--- src/rtl/mult_pkg.sv ---
// Shared definitions for the tiled Wallace multiplier.
// The FIX state only exists when SIGNED_MODE_EN is defined.
package mult_pkg;

  localparam int TILE_W  = 8;
  localparam int STATE_W = 2;

  typedef enum logic [STATE_W-1:0] {
    ST_IDLE = 2'd0,
    ST_MUL  = 2'd1,
`ifdef SIGNED_MODE_EN
    ST_FIX  = 2'd2,
`endif
    ST_DONE = 2'd3
  } st_e;

  // Number of byte tiles in an operand of width w.
  function automatic int tile_count(input int w);
    return w / TILE_W;
  endfunction

endpackage

--- src/rtl/wallace_tiled_mult_tile_mul8.sv ---
// tile_mul8: combinational 8x8 unsigned Wallace-tree multiplier.
// Partial-product bits are kept as per-column bit bags; every stage feeds
// groups of three through full adders and a leftover pair through a half
// adder, until each column holds at most two bits. A final adder sums the
// two remaining rows. Column heights do not depend on data, so the loops
// unroll into a fixed adder network.
module tile_mul8 (
  input  logic [7:0]  x,
  input  logic [7:0]  y,
  output logic [15:0] p
);

  localparam int COLS   = 16;
  localparam int MAXH   = 16;
  localparam int STAGES = 6;
  localparam int GROUPS = 5;

  // Partial products, Wallace column reduction, and the final two-row add.
  always_comb begin : wallace
    logic [MAXH-1:0] cur [COLS+1];
    logic [MAXH-1:0] nxt [COLS+1];
    int              h   [COLS+1];
    int              nh  [COLS+1];
    logic [COLS-1:0] row0;
    logic [COLS-1:0] row1;
    logic            busy;
    int              k;
    logic            x0;
    logic            x1;
    logic            x2;

    for (int c = 0; c <= COLS; c++) begin
      cur[c] = '0;
      nxt[c] = '0;
      h[c]   = 0;
      nh[c]  = 0;
    end
    busy = 1'b0;
    k    = 0;
    x0   = 1'b0;
    x1   = 1'b0;
    x2   = 1'b0;
    row0 = '0;
    row1 = '0;

    for (int r = 0; r < 8; r++) begin
      for (int c = 0; c < 8; c++) begin
        cur[r+c][h[r+c]] = x[c] & y[r];
        h[r+c]           = h[r+c] + 1;
      end
    end

    for (int s = 0; s < STAGES; s++) begin
      busy = 1'b0;
      for (int c = 0; c < COLS; c++) begin
        busy = busy | (h[c] > 2);
      end
      for (int c = 0; c <= COLS; c++) begin
        nxt[c] = '0;
        nh[c]  = 0;
      end
      if (busy) begin
        for (int c = 0; c < COLS; c++) begin
          for (int g = 0; g < GROUPS; g++) begin
            k  = 3 * g;
            x0 = cur[c][k];
            x1 = cur[c][k+1];
            x2 = cur[c][k+2];
            if (k + 2 < h[c]) begin
              nxt[c][nh[c]]     = x0 ^ x1 ^ x2;
              nh[c]             = nh[c] + 1;
              nxt[c+1][nh[c+1]] = (x0 & x1) | (x0 & x2) | (x1 & x2);
              nh[c+1]           = nh[c+1] + 1;
            end else if (k + 1 < h[c]) begin
              nxt[c][nh[c]]     = x0 ^ x1;
              nh[c]             = nh[c] + 1;
              nxt[c+1][nh[c+1]] = x0 & x1;
              nh[c+1]           = nh[c+1] + 1;
            end else if (k < h[c]) begin
              nxt[c][nh[c]] = x0;
              nh[c]         = nh[c] + 1;
            end else begin
              nh[c] = nh[c];
            end
          end
        end
        for (int c = 0; c <= COLS; c++) begin
          cur[c] = nxt[c];
          h[c]   = nh[c];
        end
      end else begin
        busy = 1'b0;
      end
    end

    // Entries above a column's height are always zero.
    for (int c = 0; c < COLS; c++) begin
      row0[c] = cur[c][0];
      row1[c] = cur[c][1];
    end
    p = row0 + row1;
  end

endmodule

--- src/rtl/wallace_tiled_mult.sv ---
// wallace_tiled_mult: sequential WIDTHxWIDTH multiplier built from one shared
// 8x8 Wallace tile. One tile product per MUL cycle (a tile outer, b tile
// inner) is shifted into a 2*WIDTH accumulator; the result is held in DONE
// until the consumer takes it.
// Optional build macro SIGNED_MODE_EN adds the sgn port and the FIX state,
// which negates the magnitude product when the operand signs differ.
module wallace_tiled_mult
  import mult_pkg::*;
#(
  parameter int WIDTH = 16
) (
  input  logic               clk,
  input  logic               rst,
  input  logic               in_valid,
  output logic               in_ready,
  input  logic [WIDTH-1:0]   a,
  input  logic [WIDTH-1:0]   b,
`ifdef SIGNED_MODE_EN
  input  logic               sgn,
`endif
  output logic               out_valid,
  input  logic               out_ready,
  output logic [2*WIDTH-1:0] product
);

  localparam int N  = tile_count(WIDTH);
  localparam int PW = 2 * WIDTH;
  localparam int CW = (N > 1) ? $clog2(N) : 1;

  if (((WIDTH % TILE_W) != 0) || (WIDTH < TILE_W)) begin : g_bad_width
    $error("wallace_tiled_mult: WIDTH must be a multiple of 8 and at least 8");
  end

  st_e             state_q, state_d;
  logic [WIDTH-1:0] a_q, a_d;
  logic [WIDTH-1:0] b_q, b_d;
  logic [PW-1:0]    acc_q, acc_d;
  logic [CW-1:0]    i_q, i_d;
  logic [CW-1:0]    j_q, j_d;
  logic             in_ready_q, in_ready_d;
  logic             out_valid_q, out_valid_d;
  logic [PW-1:0]    product_q, product_d;
`ifdef SIGNED_MODE_EN
  logic             neg_q, neg_d;
`endif

  logic [TILE_W-1:0]   tile_a;
  logic [TILE_W-1:0]   tile_b;
  logic [2*TILE_W-1:0] tile_prod;
  logic [PW-1:0]       shifted;
  logic [PW-1:0]       acc_sum;
  logic                last_tile;
  logic                last_j;

`ifdef SIGNED_MODE_EN
  // Two's-complement magnitude; the most negative value maps to 2^(WIDTH-1).
  function automatic logic [WIDTH-1:0] magnitude(input logic [WIDTH-1:0] v,
                                                 input logic             is_signed);
    logic [WIDTH-1:0] r;
    if (is_signed && v[WIDTH-1]) begin
      r = ~v + WIDTH'(1);
    end else begin
      r = v;
    end
    return r;
  endfunction
`endif

  tile_mul8 u_tile (
    .x (tile_a),
    .y (tile_b),
    .p (tile_prod)
  );

  // Select the current tile pair and add its weighted product to the accumulator.
  always_comb begin
    tile_a    = a_q[int'(i_q) * TILE_W +: TILE_W];
    tile_b    = b_q[int'(j_q) * TILE_W +: TILE_W];
    shifted   = PW'(tile_prod) << (TILE_W * (int'(i_q) + int'(j_q)));
    acc_sum   = acc_q + shifted;
    last_j    = (j_q == CW'(N - 1));
    last_tile = last_j && (i_q == CW'(N - 1));
  end

  // Next-state and next-output logic for the IDLE/MUL/(FIX)/DONE sequence.
  always_comb begin
    state_d     = state_q;
    a_d         = a_q;
    b_d         = b_q;
    acc_d       = acc_q;
    i_d         = i_q;
    j_d         = j_q;
    in_ready_d  = in_ready_q;
    out_valid_d = out_valid_q;
    product_d   = product_q;
`ifdef SIGNED_MODE_EN
    neg_d       = neg_q;
`endif
    case (state_q)
      ST_IDLE: begin
        in_ready_d  = 1'b1;
        out_valid_d = 1'b0;
        product_d   = '0;
        if (in_valid) begin
`ifdef SIGNED_MODE_EN
          a_d   = magnitude(a, sgn);
          b_d   = magnitude(b, sgn);
          neg_d = sgn & (a[WIDTH-1] ^ b[WIDTH-1]);
`else
          a_d   = a;
          b_d   = b;
`endif
          acc_d      = '0;
          i_d        = '0;
          j_d        = '0;
          in_ready_d = 1'b0;
          state_d    = ST_MUL;
        end else begin
          state_d = ST_IDLE;
        end
      end
      ST_MUL: begin
        acc_d = acc_sum;
        if (last_tile) begin
          i_d = '0;
          j_d = '0;
`ifdef SIGNED_MODE_EN
          state_d = ST_FIX;
`else
          state_d     = ST_DONE;
          out_valid_d = 1'b1;
          product_d   = acc_sum;
`endif
        end else if (last_j) begin
          j_d = '0;
          i_d = i_q + CW'(1);
        end else begin
          j_d = j_q + CW'(1);
        end
      end
`ifdef SIGNED_MODE_EN
      ST_FIX: begin
        if (neg_q) begin
          product_d = ~acc_q + PW'(1);
        end else begin
          product_d = acc_q;
        end
        out_valid_d = 1'b1;
        state_d     = ST_DONE;
      end
`endif
      ST_DONE: begin
        if (out_ready) begin
          out_valid_d = 1'b0;
          product_d   = '0;
          in_ready_d  = 1'b1;
          state_d     = ST_IDLE;
        end else begin
          state_d = ST_DONE;
        end
      end
      default: begin
        state_d     = ST_IDLE;
        in_ready_d  = 1'b1;
        out_valid_d = 1'b0;
        product_d   = '0;
      end
    endcase
  end

  // State and registered outputs; rst wins over any handshake on the same edge.
  always_ff @(posedge clk) begin
    if (rst) begin
      state_q     <= ST_IDLE;
      a_q         <= '0;
      b_q         <= '0;
      acc_q       <= '0;
      i_q         <= '0;
      j_q         <= '0;
      in_ready_q  <= 1'b1;
      out_valid_q <= 1'b0;
      product_q   <= '0;
`ifdef SIGNED_MODE_EN
      neg_q       <= 1'b0;
`endif
    end else begin
      state_q     <= state_d;
      a_q         <= a_d;
      b_q         <= b_d;
      acc_q       <= acc_d;
      i_q         <= i_d;
      j_q         <= j_d;
      in_ready_q  <= in_ready_d;
      out_valid_q <= out_valid_d;
      product_q   <= product_d;
`ifdef SIGNED_MODE_EN
      neg_q       <= neg_d;
`endif
    end
  end

  assign in_ready  = in_ready_q;
  assign out_valid = out_valid_q;
  assign product   = product_q;

endmodule
--- config.mk ---
export PLATFORM = ihp-sg13g2
export DESIGN_NAME = wallace_tiled_mult
export DESIGN_NICKNAME = d
export VERILOG_FILES = /design/src/rtl/mult_pkg.sv /design/src/rtl/wallace_tiled_mult_tile_mul8.sv /design/src/rtl/wallace_tiled_mult.sv
export SDC_FILE = /design/constraint.sdc
export NUM_CORES = 1
export LEC_CHECK = 0
export BUFFER_PORTS_ARGS = -buffer_cell sg13g2_buf_2
export CAP_MARGIN = 20
export CORE_MARGIN = 22
export CORE_UTILIZATION = 55
export DETAILED_ROUTE_END_ITERATION = 16
export PLACE_DENSITY = 0.74
export SYNTH_ARGS = -nofsm -noshare
export SYNTH_HDL_FRONTEND = slang
export SYNTH_SLANG_ARGS = --single-unit
export TNS_END_PERCENT = 5
--- constraint.sdc ---
create_clock -name clk -period 6.1 [get_ports clk]
set_input_delay 1.22 -clock clk [delete_from_list [all_inputs] [get_ports clk]]
set_output_delay 1.22 -clock clk [all_outputs]
set_load 0.03 [all_outputs]
=== Word-level counts from Yosys, hierarchy flattened ===
Cells that the tools add are included.

* Divide/modulo/power cells: 0
* Add/subtract/negate cells: 5
* Eq/ne operators: 6
* Muxes and demuxes: 22
* Order comparisons: 0
* Reduce and logical (&&, ||, !) cells: 8
* Shift-type cells: 3
* Bitwise logic cells: 366
* Multipliers: 0

{| class="wikitable"
|+ Operators by type and width
! cell !! number
|-
| AND 1 bit || 196
|-
| one-hot mux 32 bit (2 select lines) || 2
|-
| bitwise XOR 1 bit || 97
|-
| two-way mux 32 bit || 3
|-
| OR 1 bit || 72
|-
| adder 32 bit || 1
|-
| variable part select 16 x 5 -> 8 bit || 2
|-
| << shifter 16 x 5 -> 32 bit || 1
|-
| adder 16 bit || 1
|-
| two-way mux 1 bit || 10
|-
| AND reduction 2 bit || 4
|-
| != test 2 bit (second input constant) || 3
|-
| one-hot mux 1 bit (2 select lines) || 3
|-
| one-hot mux 2 bit (3 select lines) || 1
|-
| two-way mux 2 bit || 2
|-
| != test 3 bit (second input constant) || 1
|-
| one-hot mux 1 bit (3 select lines) || 1
|-
| AND reduction 3 bit || 1
|-
| adder 1 bit (second input constant) || 2
|-
| adder 1 x 1 -> 2 bit || 1
|-
| == test 2 x 1 -> 1 bit (second input constant) || 1
|-
| == test 2 bit (second input constant) || 1
|-
| logical NOT 2 bit || 1
|-
| nonzero test 2 bit || 1
|-
| 2 further kinds || 2
|}

* Register bits: 102
* Memories kept: 0
* Bits of input ports: 36
* Output and inout bits: 34
* Logic and storage cells: 419
* Latch bits: 0
* RAM bits: 0
* Bits in read-only memories: 0

=== Longest topological paths before layout ===
Gate-level depths: netlist (run 1).

* Depth after elaboration: 19
* Depth in mapped cells: 40
* Depth with buffers taken out: 32

=== Modules after synthesis ===
A second synthesis (run 1) with hierarchy kept.

* Cell total of the unflattened synthesis: 1342
* Area, all modules: 17403.6 µm²

{| class="wikitable"
|+ Modules (own cells, without submodules)
! module !! area each (µm²) !! cells each !! seq. area each (µm²) !! times used
|-
| wallace_tiled_mult || 12688.5 || 915 || 4996.9 || 1
|-
| tile_mul8 || 4715.1 || 427 || 0.0 || 1
|}

=== Least setup slack after synthesis (run 1) ===
No wires, ideal clock.

* Path type: reg-to-reg
* Start: reg j_q
* End: reg product_q[31] (netlist: product[31])
* Data required time: 5974 ps
* Stages on the path, launching flop included: 40
* Buffers on the path: 7
* Arrival: 4745 ps
* Clock period less this slack: 4871 ps
* Setup time: 126 ps
* Path slack: 1229 ps
* Path through: dfrbpq_1 > buf_8 > mux2_1 > buf_8 > buf_8 > a22oi_1 > o21ai_1 > a221oi_1 > xor2_1 > and2_1 > buf_2 > nand2_2 > a221oi_1 > buf_4 > nor3_2 > or4_1 > buf_4 > a221oi_1 > (+4 left out) > nor2_1 > a221oi_1 > o21ai_1 > a221oi_1 > nor4_2 > nor4_2 > o21ai_1 > a21oi_2 > o21ai_1 > a21oi_1 > o21ai_1 > a221oi_1 > buf_2 > mux2_1 > and4_2 > xnor2_1 > nand3_1 > a21oi_1

* Word-level cells in the longest chain between the ends: 19
* Elaborated cells on any way between the ends: 375
* Classes of those cells: 3 x add/sub; 1 x eq/ne; 2 x shift; 2 x mux; 365 x bitwise; 2 x reduce/logical

{| class="wikitable"
|+ Ends and longest elaborated chain
! item !! line !! text
|-
| from (decl) || wallace_tiled_mult.sv:39 || <nowiki>logic [CW-1:0] j_q, j_d;</nowiki>
|-
| from (signal assigned) || wallace_tiled_mult.sv:192 || <nowiki>j_q <= j_d;</nowiki>
|-
| variable part select 16 x 5 -> 8 bit || wallace_tiled_mult.sv:78 || <nowiki>tile_b = b_q[int'(j_q) * TILE_W +: TILE_W];</nowiki>
|-
| AND 1 bit || wallace_tiled_mult_tile_mul8.sv:48 || <nowiki>cur[r+c][h[r+c]] = x[c] & y[r];</nowiki>
|-
| AND 1 bit || wallace_tiled_mult_tile_mul8.sv:72 || <nowiki>nxt[c+1][nh[c+1]] = (x0 & x1) | (x0 & x2) | (x1 & x2);</nowiki>
|-
| OR 1 bit (2 in a row) || wallace_tiled_mult_tile_mul8.sv:72 ||
|-
| AND 1 bit || wallace_tiled_mult_tile_mul8.sv:72 ||
|-
| OR 1 bit (2 in a row) || wallace_tiled_mult_tile_mul8.sv:72 ||
|-
| AND 1 bit || wallace_tiled_mult_tile_mul8.sv:72 ||
|-
| OR 1 bit (2 in a row) || wallace_tiled_mult_tile_mul8.sv:72 ||
|-
| AND 1 bit || wallace_tiled_mult_tile_mul8.sv:72 ||
|-
| OR 1 bit (2 in a row) || wallace_tiled_mult_tile_mul8.sv:72 ||
|-
| adder 16 bit || wallace_tiled_mult_tile_mul8.sv:101 || <nowiki>p = row0 + row1;</nowiki>
|-
| << shifter 16 x 5 -> 32 bit || wallace_tiled_mult.sv:79 || <nowiki>shifted = PW'(tile_prod) << (TILE_W * (int'(i_q) + int'(j_q)));</nowiki>
|-
| adder 32 bit || wallace_tiled_mult.sv:80 || <nowiki>acc_sum = acc_q + shifted;</nowiki>
|-
| two-way mux 32 bit || wallace_tiled_mult.sv:124 || <nowiki>if (last_tile) begin</nowiki>
|-
| one-hot mux 32 bit (2 select lines) || wallace_tiled_mult.sv:99 || <nowiki>case (state_q)</nowiki>
|-
| to (signal assigned) || wallace_tiled_mult.sv:195 || <nowiki>product_q <= product_d;</nowiki>
|-
| to (decl) || wallace_tiled_mult.sv:42 || <nowiki>logic [PW-1:0] product_q, product_d;</nowiki>
|}

Several ways; a longest one is shown, not always the timed one. The select of a mux whose other input is x is not followed.
A chain may end at the register's enable or synchronous reset.

=== Final worst setup path (run 1) ===
* Start: reg i_q
* End: reg product_q[31] (netlist: product[31])

* Word-level cells in the longest chain between the ends: 19
* Elaborated cells on any way between the ends: 375
* Classes of those cells: 3 x add/sub; 1 x eq/ne; 2 x shift; 2 x mux; 365 x bitwise; 2 x reduce/logical

{| class="wikitable"
|+ Ends and longest elaborated chain
! item !! line !! text
|-
| from (decl) || wallace_tiled_mult.sv:38 || <nowiki>logic [CW-1:0] i_q, i_d;</nowiki>
|-
| from (signal assigned) || wallace_tiled_mult.sv:191 || <nowiki>i_q <= i_d;</nowiki>
|-
| variable part select 16 x 5 -> 8 bit || wallace_tiled_mult.sv:77 || <nowiki>tile_a = a_q[int'(i_q) * TILE_W +: TILE_W];</nowiki>
|-
| AND 1 bit || wallace_tiled_mult_tile_mul8.sv:48 ||
|-
| AND 1 bit || wallace_tiled_mult_tile_mul8.sv:72 ||
|-
| OR 1 bit (2 in a row) || wallace_tiled_mult_tile_mul8.sv:72 ||
|-
| AND 1 bit || wallace_tiled_mult_tile_mul8.sv:72 ||
|-
| OR 1 bit (2 in a row) || wallace_tiled_mult_tile_mul8.sv:72 ||
|-
| AND 1 bit || wallace_tiled_mult_tile_mul8.sv:72 ||
|-
| OR 1 bit (2 in a row) || wallace_tiled_mult_tile_mul8.sv:72 ||
|-
| AND 1 bit || wallace_tiled_mult_tile_mul8.sv:72 ||
|-
| OR 1 bit (2 in a row) || wallace_tiled_mult_tile_mul8.sv:72 ||
|-
| adder 16 bit || wallace_tiled_mult_tile_mul8.sv:101 ||
|-
| << shifter 16 x 5 -> 32 bit || wallace_tiled_mult.sv:79 ||
|-
| adder 32 bit || wallace_tiled_mult.sv:80 ||
|-
| two-way mux 32 bit || wallace_tiled_mult.sv:124 ||
|-
| one-hot mux 32 bit (2 select lines) || wallace_tiled_mult.sv:99 ||
|}

Several ways; a longest one is shown, not always the timed one. The select of a mux whose other input is x is not followed.

==> results of run 1 <==
-- timing repair --
action | 4_1_cts | 5_1_grt
endpoints found under the setup margin | 0 | 4
setup buffers | 0 | 24
resized for setup | 0 | 6
-- Yosys cell counts (6+ instances only) --
cell type / count
sg13g2_inv_1: 41
sg13g2_nor2b_1: 17
sg13g2_buf_1: 69
sg13g2_nor3_1: 29
sg13g2_and2_1: 29
sg13g2_nand3b_1: 8
sg13g2_nor2_1: 151
sg13g2_a21oi_1: 179
sg13g2_a22oi_1: 25
sg13g2_xnor2_1: 105
sg13g2_and3_1: 7
sg13g2_a221oi_1: 20
sg13g2_o21ai_1: 83
sg13g2_nand4_1: 22
sg13g2_a21o_1: 29
sg13g2_and4_1: 6
sg13g2_dfrbpq_1: 102
sg13g2_xor2_1: 48
sg13g2_buf_2: 15
sg13g2_or2_1: 24
sg13g2_nor4_1: 13
sg13g2_mux2_1: 23
sg13g2_nand2_1: 251
sg13g2_buf_4: 12
sg13g2_buf_8: 8
sg13g2_nand2b_1: 28
sg13g2_nand3_1: 30
-- where the power goes --
part,switching (mW),total (mW),internal (mW)
Clock,0.202,0.600,0.398
Combinational,0.131,0.199,0.0680
Sequential,0.00942,0.937,0.928
-- routing by layer --
metal | track usage, % | vias up | share of wire, %
Metal1 | - | 5109 | -
Metal4 | 0.0964 | 14 | 4.0
Metal3 | 15.1 | 278 | 45
Metal5 | 0.165 | - | 0.74
Metal2 | 22.5 | 4291 | 50
-- flip-flops by register name (all words and copies together) (netlist names), 2 cells and up --
name and flops:
a_q 16, state_q 2, product 32, b_q 16, acc_q 32
-- metrics by stage --
stage	power [mW]	hold WS, ns	utilization, %
floorplan	1.10	0.277	-
global placement	1.13	0.282	58.5
detailed placement	1.14	0.286	58.5
CTS	1.74	0.298	61.0
global route	1.79	0.314	61.7
finish	1.74	0.295	61.7
-- worst reg2reg max path, delay by kind of cell, from the launching register on --
family,cells,stage delay (ns)
buffers and inverters,7,0.97
XOR/XNOR,7,1.12
multiplexers,2,0.34
AND/OR/NAND/NOR,9,1.12
AO/OA/AOI/OAI,13,1.73
flip-flops,1,0.24
-- path summary, 6_finish.rpt --
kind	to	slack [ns]	cells after the start
worst max-delay path	product[31]	0.45	38
worst max register to register	product[31]	0.45	38
worst min-delay path	product[27]	0.29	2
worst min register to register	product[27]	0.29	2
-- cells by family after synthesis --
family	Yosys count
other	1
flip-flops	102
AND/OR/NAND/NOR	636
XOR/XNOR	153
AO/OA/AOI/OAI	339
multiplexers	26
buffers and inverters	147
-- area by class of cell --
cell class / count / area, µm²
Fill cell: 1793 / 12200
Inverter: 41 / 223
Clock buffer: 17 / 749
Sequential cell: 102 / 5000
Multi-Input combinational cell: 1154 / 11400
Clock inverter: 10 / 54.4
Timing Repair Buffer: 185 / 1480
Tie cell: 102 / 740
==> results.md, run 1 <==
Outcome:
- The run finished, with violations left.
- The final reports fail on max-fanout violations.

Placed design:
- The routability congestion estimate from global placement is 0.525.
- Prior to clock tree synthesis, the placed netlist has a worst setup slack of 0.186 ns.
- The total cell area at the placement stage is 18600 µm².
- The number of instances in the placed design is 1560.
- The half-perimeter wire length after placement is 28900 µm.
- The count of buffers added on input and output ports is 69.

Final layout:
- The total inserted antenna cells is 0.
- The final instance area is 19600 µm².
- The post-synthesis to final-layout area growth is 11.0%.
- After the flow finishes, the layout carries non-filler instances totaling 1611.
- The top cell types in the final layout, fill and taps aside, are sg13g2_nand2_1 (251), sg13g2_a21oi_1 (176), sg13g2_nor2_1 (151).
- The most common cell after layout, fill and taps aside is sg13g2_nand2_1.
- The layout net count is 1639.
- The post-route netlist has 7.26% of its cells at a drive strength greater than 1.

Clocking:
- TritonCTS built the clock tree.
- After clock tree synthesis, the flow added hold-fix buffers numbering 0.
- The sink count of the clock tree is 102.
- The clock tree root buffer cell is sg13g2_buf_8.
- The later-pin clock latency in the skew report is 0.31 ns.
- The number of CTS-inserted buffers is 17.
- The number of buffers on the longest clock path is 2.
- The deepest level of the CTS H-tree is 4.
- After clock tree synthesis, the clock-pin slew on the worst setup and hold paths is 0.03 ns.

STA:
- Setup violations remaining at the end of the flow were counted as 0.
- The max-fanout violation count came to 1.
- The setup skew after layout is 0.0139 ns.
- The ratio of final minimum period to clock period is 92.7%.
- The smallest clock period supported by the final layout is computed as 5.65 ns.
- The setup TNS is 0 ns.
- For the pin with the worst max-slew slack, the measured transition is 0.437 ns.
- The number of max-slew violations in the final report is 0.
- The final number of hold-violating endpoints came to 0.
- Across all setup checks in the final design, the least slack found is 0.445 ns.
- The headroom to the max-slew limit is 82.6%.
- For this run, the top clock speed supported by timing is 177 MHz.

GRT:
- The initial antenna violation count is 0.
- The total global-route track usage is 9.27%.
- After global routing the overflow that remains totals 0.
- The wire length of the first global-routing pass is 56800 µm.
- The via count of the first global-routing pass is 9398.
- The maximum number of pins on one net before global-route repair is 17.

Synthesis:
- The number of cells produced by synthesis is 1404.
- In the synthesized netlist, mux cells make up 2.70% of the area.
- The post-synthesis cell type count is 39.
- The area fraction of the dominant cell type after synthesis is 28.3%.
- The mapped netlist covers 17700 µm².
- The compound-cell area share of the yosys netlist is 19.0%.
- After synthesis, the mean cell area works out to 12.6 µm².
- In this run, synthesis produced a sequential element count of 102.
- Sequential elements use 28.3% of the synthesized area.
- The count of yosys warnings during synthesis is 1.
- After synthesis, the largest family of logic cells by area is simple AND/OR/NAND/NOR gates.
- In the post-synthesis netlist, the biggest area contributors are sg13g2_dfrbpq_1 (28%), sg13g2_nand2_1 (10%), sg13g2_a21oi_1 (9.2%).
- The post-synthesis simple-gate area fraction is 30.0%.
- After Yosys synthesis, XOR and XNOR cells account for 12.6% of the synthesized area.
- The post-synthesis cell type with the largest combined area is sg13g2_dfrbpq_1.
- The most used flip-flop cell after synthesis is sg13g2_dfrbpq_1.

Setup path:
- The critical path contains buffers and inverters numbering 7 combined.
- For this design, the slowest cell found on the critical path is sg13g2_o21ai_1.
- In this run the critical register-to-register path is launched from i_q.
- The cell class contributing the biggest share of worst-path delay is compound AO/OA/AOI/OAI gates.
- The type of the worst setup path is reg2reg.
- The nature of the critical path endpoint is a flop.
- STA puts the critical path data arrival time at 5.83 ns.
- STA puts the critical path data required time at 6.27 ns.
- The worst setup path is launched from a flop.
- The dominant cell type by count on the critical path is sg13g2_o21ai_1.
- The maximum fanout along the worst path is 8.
- The beginning of the critical path is i_q.
- The largest single stage delay on the critical path is 0.28 ns.

Die:
- The tapcell count is 0.
- After floorplanning, the core was sized to cover 31800 µm².
- In this run the core area contains 47 standard-cell rows.
- The die width is 223 µm.
- In this run the count of I/O pins placed on the die edge is 70.
- The die is 223 µm tall.
- The initial utilization of the core area, before any placement, comes to 55.6%.
- The floorplan step defined a die boundary enclosing 49900 µm².

Drt:
- The Metal4 layer wire length in the routed design is 1400 µm.
- The count of nets left with antenna violations once routing finished came out at 0.
- The first-pass iteration count of the detailed router is 5.
- After detailed routing, the number of remaining DRC violations is 0.
- The detailed router placed 9692 vias in this run.
- In the routed layout, each cell is associated on average with a via count of 6.02.
- The detail-routed net length per standard cell is 22.0 µm.
- The Metal2 wire length is 17900 µm.
- The violation count after the first detailed-route iteration is 521.
- The final routed wirelength across all metal layers is 35500 µm.
- After detailed routing, the Metal3 layer carries 15900 µm of wire.

Power and ir drop:
- VDD sags by at most 2.81 mV.
- The total leakage power is 835 nW.
- The cell area power density is 88.4 nW/µm².

Min path:
- The worst hold path belongs to the class reg2reg.
- The startpoint of the tightest hold check path is product[27].

Job:
- The tool flagged a number of max-cap violations equal to 0.
(Power assumes the default switching activity.)
==> inputs of run 2 (changes only) <==
--- a/config.mk
+++ b/config.mk
@@ -8,9 +8,9 @@
 export BUFFER_PORTS_ARGS = -buffer_cell sg13g2_buf_2
 export CAP_MARGIN = 20
 export CORE_MARGIN = 22
-export CORE_UTILIZATION = 55
+export CORE_UTILIZATION = 63
 export DETAILED_ROUTE_END_ITERATION = 16
-export PLACE_DENSITY = 0.74
+export PLACE_DENSITY = 0.83
 export SYNTH_ARGS = -nofsm -noshare
 export SYNTH_HDL_FRONTEND = slang
 export SYNTH_SLANG_ARGS = --single-unit
==> run 2 against run 1 <==
The flow still finishes with violations (max-fanout violations). Clock power is 1% lower. Routed wire length increased by 0.96%. Die area fell by 10%. Register-to-register slack got worse by 0.03 ns. Cell area increased by 0.79%. Global-route usage rose by 1.2 points. Maximum frequency down 0.52%. Critical path type unchanged. Largest power group unchanged.
==> results.md, run 2 (synthesis gave the netlist of run 1 again) <==
Outcome:
- The run finished, with violations left.
- The checks that failed: max-fanout violations.

GRT:
- After global routing the overflow that remains totals 0.
- Across every metal layer, demand over resource in global routing totals 10.5%.
- The maximum number of pins on one net before global-route repair is 17.
- The via count of the first global-routing pass is 9250.
- The initial antenna violation count was 0.
- The wire length of the first global-routing pass is 56800 µm.

Setup path:
- On the critical path, the stage with the largest delay is an instance of sg13g2_dfrbpq_1.
- The required time of the critical path is 6.28 ns.
- The critical path's largest stage delay is 0.24 ns.
- At the worst endpoint, the arrival time is 5.86 ns.
- The setup path with the least slack is of type reg2reg.
- Tracing the worst setup path back leads to its startpoint at i_q.
- The worst setup path is launched from a flop.
- The maximum fanout along the worst path is 8.
- In this run the critical register-to-register path is launched from i_q.
- The nature of the critical path endpoint is a flop.

Drt:
- The total number of vias is 9926.
- The Metal4 layer wire length in the routed design is 1910 µm.
- The number of remaining DRC errors is 0.
- The final layout contains routed wiring with a total length of 35800 µm.
- The first-pass iteration count of the detailed router is 5.
- After detailed routing, the average wire length per cell comes to 22.0 µm.
- In the routed layout, each cell is associated on average with a via count of 6.10.
- The number of nets still failing antenna checks after routing is 0.
- After detailed routing, the wire length on Metal2 is 18500 µm.
- The total Metal3 wirelength after detailed routing is 15400 µm.
- The first routing iteration left 567 violations.

STA:
- The number of max-slew violations in the final report was 0.
- The final number of hold-violating endpoints is 0.
- Of the available clock period, the critical path in the final layout requires 93.2%.
- The final worst slack is 0.416 ns.
- The worst pin sits at a relative slew slack of 86.7%.
- The max-fanout violation count came to 1.
- Across all hold checks on the routed design, the worst slack comes to 0.292 ns.
- Setup violations remaining at the end of the flow were counted as 0.
- The setup skew after layout is 0.0168 ns.
- The setup TNS is 0 ns.
- For the pin with the worst max-slew slack, the measured transition is 0.332 ns.
- The time the worst path needs with I/O delays and setup is 5.68 ns.
- Derived from the worst setup path, the maximum achievable clock frequency is 176 MHz.

Die:
- From left edge to right edge, the die measures 212 µm.
- The floorplan core area is 27800 µm².
- The die span in y is 212 µm.
- Across the placement rows, the number of tap cells is 0.
- The initialized floorplan defines 44 standard-cell rows.
- 70 I/O pins were placed.
- The die area is 44700 µm².
- The starting utilization of the core area is 63.6%.

Placed design:
- The number of port buffers is 69.
- Before CTS, the worst setup slack after placement is 0.205 ns.
- Routability-driven placement finished with a final weighted congestion of 0.540.
- After legalization and detailed placement, the total HPWL measured 28900 µm.

Job:
- Across the run, the number of max-cap violations was 0.

Min path:
- The classification of the worst-slack hold path is reg2reg.
- The startpoint of the tightest hold check path is in_ready.

Final layout:
- In the layout the commonest cells are sg13g2_nand2_1 (250), sg13g2_a21oi_1 (175), sg13g2_nor2_1 (151).
- The total inserted antenna cells is 0.
- The sequential cell area is 5000 µm².
- The multi-input combinational cells in the finished layout cover a total of 11400 µm².
- The most common cell after layout, fill and taps aside is sg13g2_nand2_1.
- Cells with a size suffix above 1 make up 7.69% of the layout.
- The layout net count is 1654.
- The fill cell total of the finished layout is 1397.
- Compared with the post-synthesis result, the final layout area differs by 11.9%.

Power and ir drop:
- For this design the ratio of total power to cell area is 87.6 nW/µm².
- The worst-case vdd ir drop is 3.93 mV.
- For this design the static power due to leakage is 590 nW.

Clocking:
- For this design, the CTS-stage hold fixing added 0 buffers.
- For the worst-skew pair, the clock arrives at the later sink with an insertion delay of 0.31 ns.
- TritonCTS built the clock tree.
- In this run, CTS created clock tree buffers numbering 17.
- After clock tree synthesis, the clock-pin slew on the worst setup and hold paths is 0.03 ns.
- The clock tree synthesis step divided the H-tree into 4 levels.
- The clock drives 102 sinks.
- CTS placed an instance of sg13g2_buf_8 at the clock tree root.
- The clock passes through at most 2 buffers.
## run 2: through the flow
step | power [mW] | utilization (%) | instances | area [µm²]
floorplan | 1.10 | - | 1505 | 18400
global placement | 1.13 | 67.2 | 1566 | 18700
detailed placement | 1.14 | 67.2 | 1566 | 18700
CTS | 1.74 | 70.1 | 1593 | 19500
global route | 1.79 | 71.2 | 1626 | 19800
finish | 1.73 | 71.2 | 1626 | 19800
## run 2: power breakdown
group,total (mW),internal (mW),switching [mW]
logic,0.202,0.0694,0.133
registers,0.937,0.928,0.00951
clock network,0.593,0.398,0.195
## run 2: layer usage
metal	track usage [%]	vias to the layer above	share of wire, %
Metal1	-	5144	-
Metal2	27.0	4393	52
Metal3	16.1	387	43
Metal4	0	2	5.3
Metal5	0	-	0.050
## run 2: worst paths after layout
path	endpoint	slack (ns)	cells past startpoint
hold / removal	in_ready	0.29	2
setup reg to reg	product[31]	0.42	38
setup / recovery	product[31]	0.42	38
hold reg to reg	in_ready	0.29	2
## run 2: worst max-delay path, delay by kind of cell (launching register included)
kind            cells  cell delay [ns]
simple gates        9             1.19
buf+inv             6             0.78
flops               1             0.24
mux                 2             0.27
xor+xnor            3             0.51
compound gates     18             2.55
## run 2: layout make-up
cell class | instances | area share, %
Clock buffer | 17 | 3.79
Clock inverter | 10 | 0.275
Inverter | 41 | 1.13
Multi-Input combinational cell | 1154 | 57.8
Sequential cell | 102 | 25.3
Tie cell | 102 | 3.74
Timing Repair Buffer | 200 | 8.06
## run 2: repair_timing
item / in CTS / in global routing
endpoints found under the hold margin: 0 / 0
endpoints found under the setup margin: 0 / 4
gates resized for setup: 0 / 13
setup buffers: 0 / 33
==> inputs of run 3 (changes only) <==
--- a/config.mk
+++ b/config.mk
@@ -7,10 +7,11 @@
 export LEC_CHECK = 0
 export BUFFER_PORTS_ARGS = -buffer_cell sg13g2_buf_2
 export CAP_MARGIN = 20
+export CORE_ASPECT_RATIO = 0.6
 export CORE_MARGIN = 22
 export CORE_UTILIZATION = 63
 export DETAILED_ROUTE_END_ITERATION = 16
-export PLACE_DENSITY = 0.83
+export PLACE_DENSITY = 0.81
 export SYNTH_ARGS = -nofsm -noshare
 export SYNTH_HDL_FRONTEND = slang
 export SYNTH_SLANG_ARGS = --single-unit
==> run 3 against run 2 <==
The run still ends with max-fanout violations unresolved. Combinational power increased by 2%. Die area increased by 1.1%. Worst hold slack improved by 0.00089 ns. Sequential power about the same. Critical path depth increased by 1. Maximum frequency decreased by 1.1%. Clock skew decreased by 0.0076 ns. Worst setup slack got worse by 0.063 ns. Sequential cell count unchanged. Clock power increased by 3.9%. Non-clock buffer count decreased by 4.
==> results.md, run 3 (synthesis gave the netlist of run 1 again) <==
Outcome:
- The run finished, with violations left.
- The checks that failed: max-fanout violations.

Clocking:
- The later-pin clock latency in the skew report is 0.30 ns.
- In this run the clock root is driven by a sg13g2_buf_8.
- The number of buffers added to fix hold violations after cts is 0.
- The number of CTS-inserted buffers is 17.
- In this run the number of H-tree levels came out at 4.
- In this run the deepest clock path goes through 2 buffers.
- TritonCTS built the clock tree.
- The clock transition at the registers of the reported paths is 0.03 ns.
- Counting every sink on the clock net gives 102.

GRT:
- The via count of the first global-routing pass was 9820.
- The total global-route track usage is 10.8%.
- The initial antenna violation count was 0.
- The overall overflow remaining after global route is 0.
- The maximum number of pins on one net before global-route repair is 17.
- The first global-routing pass estimated 59700 µm of wire.

Drt:
- The top routing layer in use is Metal5.
- The first detailed-routing pass ran for 4 iterations.
- The Metal4 layer wire length in the routed design is 1650 µm.
- The routed design has 38200 µm of wire.
- In the routed layout, each cell is associated on average with a via count of 6.21.
- The number of nets still failing antenna checks after routing is 0.
- The violation count after the first detailed-route iteration is 515.
- The total number of vias is 10100.
- After detailed routing, the average wire length per cell comes to 23.5 µm.
- The Metal2 wire length is 17800 µm.
- Summed over all nets, wire length on Metal3 after detailed routing comes to 18300 µm.
- The number of remaining DRC errors is 0.

Die:
- The die covers 45200 µm².
- The tapcell count is 0.
- The die is 174 µm tall.
- Pin placement for this block handled 70 I/O pins.
- The starting utilization of the core area is 63.7%.
- The floorplan core area is 27800 µm².
- From left edge to right edge, the die measures 260 µm.
- The row count is 34.

Final layout:
- The fraction of final layout cells with drive strength greater than 1 is 7.71%.
- In the final design database the tool counted 1650 nets.
- The non-filler instance count after layout is 1622.
- The final instance area is 19700 µm².
- The total inserted antenna cells is 0.
- The area growth from synthesis to layout is 11.7%.
- The most common cell after layout, fill and taps aside is sg13g2_nand2_1.
- Leaving out fill and tap cells, the most frequent cells in the layout are sg13g2_nand2_1 (251), sg13g2_a21oi_1 (175), sg13g2_nor2_1 (151).

STA:
- The max-fanout violation count is 1.
- The tightest hold path in the finished design has a slack of 0.293 ns.
- The maximum achievable frequency is 174 MHz.
- For the final database, setup skew stands at 0.00928 ns.
- The headroom to the max-slew limit is 84.4%.
- In the finished design, the share of the clock period the worst path needs comes to 94.2%.
- The number of endpoints failing setup at the final stage is 0.
- Setup slack closes at 0.353 ns.
- The final number of hold-violating endpoints was 0.
- For the pin with the worst max-slew slack, the measured transition is 0.390 ns.
- The routed design could run at a clock period as short as 5.75 ns.
- The number of max-slew violations in the final report is 0.

Placed design:
- Summing all placed instances gives a cell area of 18700 µm².
- The half-perimeter wire length after placement is 30200 µm.
- Timing analysis after detailed placement gives a worst setup slack of 0.128 ns.
- After detailed placement, the design holds a cell count of 1569.
- The number of port buffers is 69.
- The routability congestion estimate from global placement is 0.537.

Setup path:
- The worst setup path is captured at a flop.
- The maximum fanout along the worst path is 8.
- STA puts the critical path data arrival time at 5.92 ns.
- The critical path's largest stage delay is 0.29 ns.
- The type of the worst setup path is reg2reg.
- For the worst flop-to-flop path, the logic depth is 39.
- The most numerous cell type found on the critical path is sg13g2_o21ai_1.
- The startpoint kind of the worst setup timing path is a flop.
- The required time of the critical path is 6.27 ns.
- On the critical path, the stage with the largest delay is an instance of sg13g2_or4_1.

Power and ir drop:
- Combinational cells account for 11.7% of the total power.
- The clock share of power is 35.0%.
- In this run the power spent charging and discharging nets is 0.363 mW.
- The sequential share of power is 53.3%.
- In this run switching power makes up 20.7% of total power.
- In this run the static leakage power is 594 nW.
- Across the VDD grid, the largest voltage drop is 1.73 mV.
- The overall power consumption is 1.76 mW.
- Internal power comes to 1.40 mW.
- The cell area power density is 89.1 nW/µm².

Job:
- The max capacitance violation total is 0.

Min path:
- Counting instances, the worst hold path has a depth of 2.
- The path class of the tightest hold or removal check is reg2reg.
## run 3: cell types whose count changed in the layout (fill, tap and decap cells not counted), sizes merged
cell | before | now
buf | 217 | 213
## run 3: path summary, 6_finish.rpt
kind | slack (ns) | endpoint | start
setup / recovery | 0.35 | product[31] | j_q
hold / removal | 0.29 | in_ready | in_ready
setup reg to reg | 0.35 | product[31] | j_q
hold reg to reg | 0.29 | in_ready | in_ready
## run 3: final cells by class
class | instances | area (µm²)
timing repair buffer | 196 | 1570
sequential | 102 | 5000
clock inverter | 10 | 54.4
tie | 102 | 740
clock buffer | 17 | 749
multi-input combinational | 1154 | 11400
inverter | 41 | 223
fill | 1385 | 8020
## run 3: metal layers
metal   vias to the layer above  global-route usage, %
Metal5                        -                  0.354
Metal4                       30                  0.135
Metal3                      362                   19.0
Metal2                     4549                   24.1
Metal1                     5124                      -
## run 3: timing repair
item | in CTS | in global routing
setup endpoints to repair | 0 | 7
setup buffers | 0 | 26
resized for setup | 0 | 15
## run 3: stage by stage
| stage | TNS (ns) | utilization, % |
|---|---|---|
| 3_3_place_gp | 0 | 67.3 |
| 5_1_grt | -0.143 | 71.1 |
| 2_1_floorplan | 0 | - |
| 3_5_place_dp | 0 | 67.3 |
| 4_1_cts | 0 | 70.2 |
| 6_report | 0 | 71.1 |
## run 3: power groups by stage
stage	sequential [mW]	combinational, mW	clock [mW]
final	0.937	0.206	0.616
after global routing	0.938	0.225	0.651
after CTS	0.937	0.198	0.626
after detailed placement	0.946	0.196	0
after global placement	0.945	0.191	0
after floorplan	0.944	0.153	0
## run 3: critical path, delay by kind of cell (launching register included)
kind,cells,cell delay [ns]
muxes,1,0.22
buffers and inverters,7,0.90
and+or+nand+nor,15,1.95
AOI/OAI and AO/OA,14,2.01
xor gates and xnor gates,2,0.31
DFF,1,0.24
